[src/rtl/fetch_unit_pkg.sv]
// Shared types and constants for the instruction fetch unit and its next-PC mux.
package fetch_unit_pkg;

   typedef enum logic [1:0] {
      PC_PLUS4  = 2'b00,
      PC_BRANCH = 2'b01,
      PC_JALR   = 2'b10
   } pc_sel_t;

   typedef enum logic [1:0] {
      FETCH_REQ  = 2'b00,
      FETCH_WAIT = 2'b01,
      HOLD       = 2'b10,
      FAULT      = 2'b11
   } fetch_state_t;

   localparam logic [31:0] NOP_INSTR = 32'h0000_0013;

   function automatic logic pc_misaligned(input logic [31:0] pc);
      return (pc[1:0] != 2'b00);
   endfunction

endpackage

[src/rtl/fetch_unit_pc_next_mux.sv]
// Combinational next-PC selection plus word-alignment check; holds no state.
module pc_next_mux
   import fetch_unit_pkg::*;
(
   input  logic [1:0]  pc_select,
   input  logic [31:0] inst_pc,
   input  logic [31:0] branch_target,
   input  logic [31:0] jalr_target,
   output logic [31:0] next_pc,
   output logic        misaligned
);

   // Select the next PC; the reserved encoding 2'b11 falls through to sequential flow.
   always_comb begin
      next_pc = inst_pc + 32'd4;
      case (pc_select)
         PC_BRANCH: next_pc = branch_target;
         PC_JALR:   next_pc = {jalr_target[31:1], 1'b0};
         PC_PLUS4:  next_pc = inst_pc + 32'd4;
         default:   next_pc = inst_pc + 32'd4;
      endcase
      misaligned = pc_misaligned(next_pc);
   end

endmodule

[src/rtl/fetch_unit.sv]
// Single-outstanding instruction fetch unit: request, wait for data, hold for decode,
// then redirect the PC; a misaligned redirect parks the unit in FAULT until reset.
module fetch_unit
   import fetch_unit_pkg::*;
#(
   parameter logic [31:0] RESET_PC = 32'h0000_0000
) (
   input  logic        clk,
   input  logic        rst,
   input  logic [1:0]  pc_select,
   input  logic [31:0] branch_target,
   input  logic [31:0] jalr_target,
   output logic        imem_req,
   output logic [31:0] imem_addr,
   input  logic        imem_gnt,
   input  logic        imem_rvalid,
   input  logic [31:0] imem_rdata,
   output logic [31:0] instruction,
   output logic [31:0] inst_pc,
   output logic        inst_valid,
   input  logic        inst_ready,
   output logic        fetch_fault
);

   fetch_state_t state_q, state_d;
   logic [31:0]  pc_q, pc_d;
   logic [31:0]  instr_q, instr_d;
   logic [31:0]  inst_pc_q, inst_pc_d;
   logic         imem_req_q, imem_req_d;
   logic         inst_valid_q, inst_valid_d;
   logic         fault_q, fault_d;
   logic [31:0]  next_pc;
   logic         next_misaligned;

   pc_next_mux u_pc_next_mux (
      .pc_select     (pc_select),
      .inst_pc       (inst_pc_q),
      .branch_target (branch_target),
      .jalr_target   (jalr_target),
      .next_pc       (next_pc),
      .misaligned    (next_misaligned)
   );

   // Next-state logic; outputs are registered from the next state so they stay glitch-free.
   always_comb begin
      state_d   = state_q;
      pc_d      = pc_q;
      instr_d   = instr_q;
      inst_pc_d = inst_pc_q;
      case (state_q)
         FETCH_REQ: begin
            // imem_req_q gating keeps the first post-reset cycle from consuming a grant.
            if (imem_req_q && imem_gnt) begin
               state_d = FETCH_WAIT;
            end else begin
               state_d = FETCH_REQ;
            end
         end
         FETCH_WAIT: begin
            if (imem_rvalid) begin
               instr_d   = imem_rdata;
               inst_pc_d = pc_q;
               state_d   = HOLD;
            end else begin
               state_d = FETCH_WAIT;
            end
         end
         HOLD: begin
            if (inst_valid_q && inst_ready) begin
               if (next_misaligned) begin
                  state_d = FAULT;
               end else begin
                  state_d = FETCH_REQ;
                  pc_d    = next_pc;
               end
            end else begin
               state_d = HOLD;
            end
         end
         FAULT:   state_d = FAULT;
         default: state_d = FAULT;
      endcase
      imem_req_d   = (state_d == FETCH_REQ);
      inst_valid_d = (state_d == HOLD);
      fault_d      = (state_d == FAULT);
   end

   // State and output registers with asynchronous reset back to the first fetch.
   always_ff @(posedge clk or posedge rst) begin
      if (rst) begin
         state_q      <= FETCH_REQ;
         pc_q         <= RESET_PC;
         instr_q      <= NOP_INSTR;
         inst_pc_q    <= RESET_PC;
         imem_req_q   <= 1'b0;
         inst_valid_q <= 1'b0;
         fault_q      <= 1'b0;
      end else begin
         state_q      <= state_d;
         pc_q         <= pc_d;
         instr_q      <= instr_d;
         inst_pc_q    <= inst_pc_d;
         imem_req_q   <= imem_req_d;
         inst_valid_q <= inst_valid_d;
         fault_q      <= fault_d;
      end
   end

   assign imem_req    = imem_req_q;
   assign imem_addr   = pc_q;
   assign instruction = instr_q;
   assign inst_pc     = inst_pc_q;
   assign inst_valid  = inst_valid_q;
   assign fetch_fault = fault_q;

endmodule

[config.mk]
export PLATFORM = asap7
export DESIGN_NAME = fetch_unit
export DESIGN_NICKNAME = d
export VERILOG_FILES = /design/src/rtl/fetch_unit_pkg.sv /design/src/rtl/fetch_unit_pc_next_mux.sv /design/src/rtl/fetch_unit.sv
export SDC_FILE = /design/constraint.sdc
export NUM_CORES = 1
export LEC_CHECK = 0
export BUFFER_PORTS_ARGS = -buffer_cell BUFx4_ASAP7_75t_R
export CAP_MARGIN = 15
export CORE_MARGIN = 3
export CORE_UTILIZATION = 57
export CORNER = TC
export DETAILED_ROUTE_END_ITERATION = 10
export GPL_TIMING_DRIVEN = 0
export PLACE_DENSITY = 0.91
export SKIP_LAST_GASP = 1
export SYNTH_ARGS = -nofsm -noshare
export SYNTH_HDL_FRONTEND = slang
export SYNTH_SLANG_ARGS = --single-unit
[constraint.sdc]
# times in ps, capacitances in fF
create_clock -name clk -period 705 [get_ports clk]
set_input_delay 0 -clock clk [delete_from_list [all_inputs] [get_ports clk]]
set_output_delay 0 -clock clk [all_outputs]
set_load 0.5 [all_outputs]
After elaboration in Yosys (flattened, before gate mapping)
Cells that the tools add are included.

cells by class
  add/subtract/negate cells = 1
  equal/unequal tests = 7
  muxes and demuxes = 6
  bitwise operators = 1
  reductions and logical operators = 7

operators with widths
  cell                     number
  $pmux W32 S2             1
  $add A32 B3 Y32 const B  1
  $eq A2 B2 Y1 const B     5
  $pmux W2 S4              1
  $mux W2                  3
  $eq A2 B1 Y1 const B     2
  $logic_not A2 Y1         2
  $reduce_and A3 Y1        1
  $logic_and A1 B1 Y1      2
  $reduce_and A2 Y1        1
  $reduce_bool A2 Y1       1
  $mux W1                  1
  $not A1 Y1               1

storage, ports and cells
  flip-flop bits (word level) = 101
  output and inout bits = 99

Logic depth before layout (Yosys ltp)
Gate-level depths: netlist (run 1).

  depth in word-level cells = 7
  depth in mapped cells = 8
  gate-level depth less buffers = 6

Hierarchy
Synthesis (run 1) repeated with hierarchy kept, for this count alone.

second synthesis, totals
  cells, all modules = 677
  area, all modules = 91.431 um^2

by module, submodules not included
  module       times used  cells each  area an instance (um^2)
  fetch_unit   1           436         65.071
  pc_next_mux  1           241         26.361

Least setup slack after synthesis (run 1)
Ideal clock, no wire load.

  path kind = register to register
  start point = reg inst_pc_q[6], in the netlist inst_pc[6]
  end point = reg pc_q[22], in the netlist imem_addr[22]
  library setup time = 27.9 ps
  arrival time = 283.0 ps
  required time = 677.1 ps
  path slack = 394.1 ps
  cell stages (with the launch flop) = 8
  buffers on the path = 2
  cells stage by stage = DFFASRHQNx1 OR5x1 BUFx6f OR4x1 BUFx6f OA21x2 OR3x1 AOI22x1

between the ends
  longest elaborated chain between the ends = 2

RTL lines
  item                    RTL line                                                    RTL
  start, declared         fetch_unit.sv:28                                            logic [31:0] inst_pc_q, inst_pc_d;
  start signal, assigned  fetch_unit.sv:102                                           inst_pc_q <= inst_pc_d;
  $add A32 B3 Y32         fetch_unit_pc_next_mux.sv:19, fetch_unit_pc_next_mux.sv:20
  $pmux W32 S2            fetch_unit_pc_next_mux.sv:16                                case (pc_select)
  end signal, assigned    fetch_unit.sv:100                                           pc_q <= pc_d;
  end, declared           fetch_unit.sv:26                                            logic [31:0] pc_q, pc_d;

No other way between the ends.
A chain may end at the register's enable or synchronous reset.

Final worst setup path (run 1)
  start point = reg inst_pc_q[6], in the netlist inst_pc[6]
  end point = reg pc_q[16], in the netlist imem_addr[16]

Same word-level chain as after synthesis.

==> results of run 1 <==
==> placed cells by master, fill, tap and decap left out, types with 2 or more instances in the layout <==
| master | count |
|---|---|
| OR2x2 | 36 |
| OAI21x1 | 15 |
| OA211x2 | 9 |
| NAND2x1 | 59 |
| INVx3 | 2 |
| OR4x1 | 11 |
| BUFx4 | 207 |
| BUFx2 | 194 |
| NOR2x1 | 3 |
| OR5x1 | 7 |
| AND2x2 | 7 |
| NOR3x1 | 2 |
| BUFx6f | 4 |
| DFFASRHQNx1 | 101 |
| INVx4 | 2 |
| XNOR2x2 | 7 |
| AOI22x1 | 4 |
| AND3x1 | 13 |
| AO21x1 | 11 |
| BUFx10 | 2 |
| XOR2x2 | 2 |
| INVx1 | 107 |
| OA21x2 | 93 |
| TIEHIx1 | 101 |
| AO221x1 | 15 |
| OR3x1 | 25 |
| OA31x2 | 3 |
| AOI221x1 | 4 |
| AO22x1 | 9 |
==> area by class of cell <==
type                            count  share of cell area (%)
Sequential cell                   101                    31.0
Timing Repair Buffer              365                    26.7
Multi-Input combinational cell    340                    28.9
Tie cell                          101                    3.58
Clock buffer                       11                    1.07
Buffer                             35                    2.35
Tap cell                           86                    2.03
Clock inverter                      5                   0.555
Inverter                          108                    3.85
==> state kept, by name (all words and copies together), names as in the netlist <==
name / cells
imem_req: 1
fetch_fault: 1
imem_addr: 32
state_q: 2
inst_pc: 32
instruction: 32
inst_valid: 1
==> worst max-delay path: stages, from the launching register on <==
cell and delay [ps]:
DFFASRHQNx1 75, OR5x1 56, BUFx6f 25, OR4x1 48, BUFx6f 31, BUFx6f 24, OAI21x1 13, AND3x1 27
OA21x2 22, BUFx2 17
==> cell usage after synthesis (9+ instances only) <==
| cell | instances | area, um^2 |
|---|---|---|
| INVx1 | 108 | 4.72 |
| DFFASRHQNx1 | 101 | 38.3 |
| OA21x2 | 93 | 9.49 |
| NAND2x1 | 59 | 5.16 |
| OR2x2 | 36 | 3.15 |
| BUFx2 | 29 | 2.11 |
| OR3x1 | 25 | 2.19 |
| AO221x1 | 15 | 2.19 |
| OAI21x1 | 15 | 1.75 |
| AND3x1 | 13 | 1.14 |
| AO21x1 | 11 | 0.962 |
| OR4x1 | 11 | 1.12 |
| AO22x1 | 9 | 1.18 |
| OA211x2 | 9 | 1.05 |
==> how the worst max path moves through the flow <==
stage                                 from                         end  slack, ps
floorplan                              rst  instruction[0]$_DFFE_PP1P_        316
global placement                       rst  instruction[0]$_DFFE_PP1P_        211
detailed placement  inst_pc[6]$_DFFE_PP0P_   imem_addr[16]$_DFFE_PP0P_        377
CTS                 inst_pc[6]$_DFFE_PP0P_   imem_addr[16]$_DFFE_PP0P_        353
global route        inst_pc[2]$_DFFE_PP0P_   imem_addr[16]$_DFFE_PP0P_        343
finish              inst_pc[6]$_DFFE_PP0P_   imem_addr[16]$_DFFE_PP0P_        349
==> logic make-up (layout without fill, tap and decap cells) <==
logic type      count (synthesis)  after routing  synth area share (%)
compound gates                166            166                  23.5
buf+inv                       143            524                  9.34
other cells                     1            101                0.0536
xor+xnor                        9              9                  1.77
simple gates                  165            165                  18.4
flops                         101            101                  46.9
==> power groups by stage <==
| stage | combinational [uW] | clock, uW | sequential, uW |
|---|---|---|---|
| 3_5_place_dp | 429 | 0 | 362 |
| 6_report | 463 | 100 | 360 |
| 2_1_floorplan | 239 | 0 | 353 |
| 4_1_cts | 458 | 99.9 | 356 |
| 5_1_grt | 484 | 105 | 364 |
| 3_3_place_gp | 421 | 0 | 361 |
==> through the flow <==
stage	std cells	cell area (um^2)	hold slack, ps	utilization (%)	worst slack, ps
6_report	1152	124	6.34	89.2	349
5_1_grt	1152	124	2.65	89.2	343
4_1_cts	1149	123	0.101	89.0	353
3_5_place_dp	971	109	30.9	79.0	377
3_3_place_gp	969	109	36.6	78.5	211
2_1_floorplan	685	86.0	10.8	-	316
==> timing repair <==
action	in CTS	in global routing
setup endpoints to repair	0	0
hold buffers	162	3
hold endpoints to repair	91	3
==> metal layers <==
layer  up-vias  global-route usage (%)
M1        2782                       -
M2        4203                    19.2
M3         828                    21.3
M4         127                    7.30
M5           2                    4.15
M6           0                       0
M7           -                       0
==> flow_summary.yaml, run 1 <==
floorplanning:
  initial_core_util_pct: 58.9
  dieArea_um2: 323
  die_h_um: 18.0
  rows: 43
  fp.dieW_um: 18.0
  fp.coreArea_um2: 139
  ios: 202
clock_tree:
  clkLatencyLatePin_ps: 68
  cts_buffer_depth: 2
  clk_pin_slew_worst_paths_ps: 31
  cts_resized: 0
  cts_tree: "built"
  numCtsBuffers: 9
  cts_root_buf: "BUFx4"
  clock-sinks: 101
  h-tree-depth: 3
  post-cts-setup-buffer-count: 0
logic_synthesis:
  synthFlopType: "DFFASRHQNx1"
  yosysWarnings: 1
  syn_area_per_cell_um2: 0.140
  synthCells: 585
  async_flop_share_pct: 100
  ys_ff_latch: 101
  netlist_area_um2: 81.6
  ys_seq_area_share_pct: 46.9
  synth_cell_types: 32
critical_path:
  startpoint_type: "register"
  regToRegEndpoint: "imem_addr[16]$_DFFE_PP0P_"
  rrSetupSlack_ps: 349
  crit_required_ps: 758
  reg2reg_from: "inst_pc[6]$_DFFE_PP0P_"
  crit_arrival_ps: 409
  worstSetupEndpointType: "register"
  rr_worst_depth: 9
  crit_fanout: 10
  crit_type: "register to register"
routing:
  vias: 7942
  ant_nets: 0
  drt_pass1_iterations: 4
  drt_iter0_markers: 204
  route.m3.wl_um: 1420
  m4_length_um: 567
  drt_wl_total_um: 2970
  wl_per_cell_um: 2.58
  wl_m2_um: 805
  vias_per_cell: 6.89
  drc: 0
layout:
  fill_cells: 482
  multiInputGateArea_um2: 35.7
  layout-drive-gt1-share_pct: 54.0
  diodes: 0
  nets: 1164
  register_area_um2: 38.3
  areaGrowthSynthToFinish_pct: 51.4
global_route:
  track_usage_pct: 10.6
  grt_pass1_wl_um: 4250
  grt_max_degree: 46
  grt_overflow: 0
  grt_pass1_vias: 7248
power:
  pwr-share-comb_pct: 50.1
  ir_drop_mv: 3.48
  power.share.clock_pct: 10.8
  power_density_mw_per_mm2: 7470
  seqPwrFrac_pct: 39.0
  leakagePower_uw: 0.100
  p_switching_uw: 307
  power_switching_share_pct: 33.3
  internal_power_uw: 616
  report.power.total_uw: 923
placement:
  gp_congestion: 0.574
  portBuffers: 198
  place_hpwl_um: 2060
sta:
  slew_headroom_pct: 60.7
  hold_viol_final: 0
  skew_ps: 4.80
  setup_violations: 0
  post-route-period-util_pct: 50.5
  worst_slew_pin_slew_ps: 126
  rsz0062_at_grt: "false"
  setup_tns_ps: 0
  fmax_mhz: 2810
  fin_crit_ps: 356
  finalMaxSlewViolations: 0
min_path:
  hold_class: "primary input to register"
  holdCritStartpoint: "jalr_target[27]"
  hold_depth: 4
  min_to: "imem_addr[27]$_DFFE_PP0P_"
flow_run:
  max_cap_violations: 0
outcome:
  outcome: "completed"
Power figures use the tool's default switching activity.
==> run 2, diff against run 1 <==
- CORE_UTILIZATION: 57 -> 53
- PLACE_DENSITY: 0.91 -> 0.86
- clock period: 705 -> 341 ps (I/O delays scaled with it)
==> flow_summary.yaml, run 2 (same netlist as run 1, synthesis figures left out) <==
outcome:
  outcome: "completed"
sta:
  fmax_mhz: 2980
  fin_crit_ps: 336
  post-route-period-util_pct: 98.5
  rsz0062_at_grt: "true"
  skew_ps: 6.08
  finalMaxSlewViolations: 0
  worst_slew_pin_slew_ps: 77.4
  slew_headroom_pct: 75.8
  hold_ws_ps: 4.13
  setup_violations: 0
  hold_viol_final: 0
routing:
  m4_length_um: 534
  drt_iter0_markers: 198
  route.m3.wl_um: 1350
  top_layer: "M5"
  vias_per_cell: 6.71
  wl_per_cell_um: 2.50
  drt_pass1_iterations: 5
  ant_nets: 0
  drc: 0
  wl_m2_um: 842
  vias: 7777
  drt_wl_total_um: 2900
critical_path:
  crit_type: "register to register"
  crit_arrival_ps: 388
  crit_required_ps: 393
  crit_fanout: 10
  rrSetupSlack_ps: 5
  worstSetupEndpointType: "register"
  rr_worst_depth: 8
  reg2reg_from: "inst_pc[5]$_DFFE_PP0P_"
  regToRegEndpoint: "imem_addr[18]$_DFFE_PP0P_"
  startpoint_type: "register"
power:
  ir_drop_mv: 4.88
  internal_power_uw: 1280
  leakagePower_uw: 0.101
  power.share.clock_pct: 10.6
  pwr-share-comb_pct: 50.4
  p_switching_uw: 621
  report.power.total_uw: 1900
  power_density_mw_per_mm2: 15300
  power_switching_share_pct: 32.7
  seqPwrFrac_pct: 39.0
clock_tree:
  h-tree-depth: 3
  clkLatencyLatePin_ps: 69
  cts_tree: "built"
  numCtsBuffers: 9
  cts_root_buf: "BUFx4"
  clk_pin_slew_worst_paths_ps: 33
  clock-sinks: 101
  cts_buffer_depth: 2
floorplanning:
  die_h_um: 18.4
  rows: 45
  fp.coreArea_um2: 150
  initial_core_util_pct: 54.3
  dieArea_um2: 339
  fp.dieW_um: 18.4
  ios: 202
placement:
  place_hpwl_um: 2040
  gp_congestion: 0.570
  portBuffers: 198
  dpl.cell_count: 975
  placed_area_um2: 110
layout:
  nets: 1167
  diodes: 0
  fill_cells: 622
  areaGrowthSynthToFinish_pct: 51.9
  layout-drive-gt1-share_pct: 54.2
  layout.cells.non_filler: 1159
  layout_common_cells: "BUFx4, BUFx2, INVx1"
  final_common_cell: "BUFx4"
  fin_area_um2: 124
  multiInputGateArea_um2: 35.7
  register_area_um2: 38.3
global_route:
  grt_pass1_wl_um: 4190
  track_usage_pct: 9.83
  grt_max_degree: 47
  grt_overflow: 0
  grt_pass1_vias: 7185
min_path:
  hold_depth: 4
  holdCritStartpoint: "branch_target[31]"
  min_to: "imem_addr[31]$_DFFE_PP0P_"
  hold_class: "primary input to register"
flow_run:
  max_cap_violations: 0
run 2: cell count changes in the layout (fill, tap and decap cells not counted):
cell,before,now
INVx3,2,4
INVx4,2,0
INVx6,1,0
BUFx24,1,2
BUFx3,1,8
BUFx2,194,191
BUFx16f,1,0
run 2: cell type report:
cell class                      count  share of cell area [%]
Clock inverter                      4                   0.435
Sequential cell                   101                    30.9
Multi-Input combinational cell    340                    28.8
Buffer                             35                    2.34
Timing Repair Buffer              368                    27.0
Inverter                          108                    3.83
Tie cell                          101                    3.56
Tap cell                           90                    2.12
Clock buffer                       12                    1.13
run 2: worst max path at each step:
stage / depth (start not counted) / endpoint / slack [ps] / from
after floorplan: 7 / imem_addr[22]$_DFFE_PP0P_ / 30 / inst_pc[6]$_DFFE_PP0P_
after detailed placement: 8 / imem_addr[16]$_DFFE_PP0P_ / 13 / inst_pc[2]$_DFFE_PP0P_
after global placement: 8 / imem_addr[16]$_DFFE_PP0P_ / 14 / inst_pc[2]$_DFFE_PP0P_
after CTS: 8 / imem_addr[16]$_DFFE_PP0P_ / 5 / inst_pc[2]$_DFFE_PP0P_
after global routing: 8 / imem_addr[18]$_DFFE_PP0P_ / -2 / inst_pc[2]$_DFFE_PP0P_
final: 8 / imem_addr[18]$_DFFE_PP0P_ / 5 / inst_pc[5]$_DFFE_PP0P_
run 2: power groups by stage:
stage	clock (uW)	combinational [uW]	sequential [uW]
CTS	200	933	736
floorplan	0	493	727
global route	211	999	749
global placement	0	873	744
detailed placement	0	886	747
finish	201	956	739
run 2: critical path: stages (launching register included):
cell	delay, ps
DFFASRHQNx1	74
OR5x1	56
BUFx6f	22
OR4x1	49
BUFx6f	33
OAI21x1	15
OA211x2	30
OA21x2	23
BUFx2	17
run 2: what timing repair did:
item	in CTS	in global routing
endpoints found under the setup margin	0	4
gates resized for setup	0	0
hold buffers	155	5
hold endpoints to repair	118	5
setup buffers	0	7
run 2: layer usage:
layer	global-route usage, %	up-vias
M2	18.4	4141
M6	0	0
M3	19.3	724
M5	3.76	0
M4	6.82	124
M7	0	-
M1	-	2788
run 2: metrics by stage:
stage	worst slack [ps]	setup TNS (ps)	util [%]
after floorplan	30.1	0	-
after global placement	13.9	0	72.4
after detailed placement	13.4	0	73.0
after CTS	5.10	0	81.8
after global routing	-2.02	-2.02	82.5
final	5.07	0	82.5
==> run 3, diff against run 2 <==
- ABC_CLOCK_PERIOD_IN_PS: not set -> 335
- clock period: 341 -> 335 ps (I/O delays scaled with it)
==> flow_summary.yaml, run 3 (same netlist as run 1, synthesis figures left out) <==
outcome:
  outcome: "completed"
clock_tree:
  numCtsBuffers: 9
  cts_buffer_depth: 2
  h-tree-depth: 3
  cts_root_buf: "BUFx4"
  cts_tree: "built"
  clk_pin_slew_worst_paths_ps: 29
  clkLatencyLatePin_ps: 67
  clock-sinks: 101
routing:
  wl_m2_um: 828
  route.m3.wl_um: 1320
  vias: 7741
  drt_wl_total_um: 2860
  drt_iter0_markers: 192
  wl_per_cell_um: 2.46
  ant_nets: 0
  drt_pass1_iterations: 4
  vias_per_cell: 6.67
  drc: 0
  m4_length_um: 558
placement:
  portBuffers: 198
  gp_congestion: 0.570
  dpl.cell_count: 975
  place_hpwl_um: 2040
  placed_area_um2: 110
sta:
  setup_violations: 0
  rsz0062_at_grt: "true"
  fmax_mhz: 2990
  worst_slew_pin_slew_ps: 77.7
  slew_headroom_pct: 75.7
  skew_ps: 4.91
  post-route-period-util_pct: 99.7
  fin_crit_ps: 334
  finalMaxSlewViolations: 0
  setup_tns_ps: 0
  hold_viol_final: 0
layout:
  layout_common_cells: "BUFx4, BUFx2, INVx1"
  layout-drive-gt1-share_pct: 54.2
  fin_area_um2: 124
  diodes: 0
  final_common_cell: "BUFx4"
  layout.cells.non_filler: 1160
  nets: 1168
  areaGrowthSynthToFinish_pct: 52.2
power:
  power_density_mw_per_mm2: 15500
  ir_drop_mv: 4.96
  leakagePower_uw: 0.101
  report.power.total_uw: 1930
floorplanning:
  initial_core_util_pct: 54.3
  dieArea_um2: 339
  ios: 202
  rows: 45
  fp.dieW_um: 18.4
  fp.coreArea_um2: 150
  die_h_um: 18.4
flow_run:
  max_cap_violations: 0
min_path:
  hold_class: "primary input to register"
global_route:
  grt_pass1_wl_um: 4130
  track_usage_pct: 9.64
  grt_max_degree: 47
  grt_overflow: 0
  grt_pass1_vias: 7139
critical_path:
  crit_type: "register to register"
  worstSetupEndpointType: "register"
  crit_arrival_ps: 385
  crit_fanout: 10
  startpoint_type: "register"
  crit_required_ps: 386
[run 3: worst paths after layout]
| path | slack, ps | cells past startpoint | end | start |
|---|---|---|---|---|
| worst max-delay path | 1 | 8 | imem_addr[16]$_DFFE_PP0P_ | inst_pc[6]$_DFFE_PP0P_ |
| worst min-delay path | 6 | 4 | fetch_fault$_DFF_PP0_ | branch_target[1] |
| worst max register to register | 1 | 8 | imem_addr[16]$_DFFE_PP0P_ | inst_pc[6]$_DFFE_PP0P_ |
| worst min register to register | 58 | 1 | fetch_fault$_DFF_PP0_ | state_q[0]$_DFF_PP0_ |
| max in group asynchronous | 237 | 7 | imem_addr[11]$_DFFE_PP0P_ | rst |
| min in group asynchronous | 17 | 6 | instruction[7]$_DFFE_PP0P_ | rst |
[run 3: repair_timing]
action,4_1_cts,5_1_grt
setup endpoints to repair,1,4
setup buffers,1,7
pin swaps,0,2
resized for setup,0,1
cloned,0,1
hold buffers,155,5
hold endpoints to repair,118,5
[run 3: cell type report]
type	instances	area, um^2
Tap cell	90	2.62
Buffer	35	3.02
Sequential cell	101	38.3
Timing Repair Buffer	369	33.5
Tie cell	101	4.42
Clock inverter	4	0.539
Inverter	108	4.75
Clock buffer	12	1.40
Fill cell	608	26.0
Multi-Input combinational cell	340	35.7
[run 3: stage by stage]
stage	worst slack, ps	hold WS, ps	utilization (%)
6_report	1.05	6.03	82.7
5_1_grt	-5.54	2.46	82.7
4_1_cts	0.135	0.0357	81.9
3_5_place_dp	7.40	16.4	73.0
3_3_place_gp	7.95	37.1	72.4
2_1_floorplan	24.1	10.8	-
[run 3: worst max-delay path: stages, from the launching register on]
cell         delay (ps)
DFFASRHQNx1          71
OR5x1                56
BUFx6f               22
OR4x1                54
BUFx6f               30
BUFx12f              20
OAI21x1              12
AND3x1               28
OA21x2               22
[run 3: power breakdown]
part | total [uW] | internal, uW | leakage, uW | switching [uW]
registers | 751 | 607 | 0.0189 | 144
logic | 974 | 609 | 0.0803 | 365
clock network | 205 | 82.5 | 0.00213 | 122
[run 3: metal layers]
| layer | track usage (%) | vias up | share of wire (%) |
|---|---|---|---|
| M1 | - | 2790 | - |
| M2 | 18.1 | 4075 | 29 |
| M3 | 18.8 | 771 | 46 |
| M4 | 7.02 | 105 | 20 |
| M5 | 3.55 | 0 | 5.3 |
| M6 | 0 | 0 | 0 |
| M7 | 0 | - | 0 |
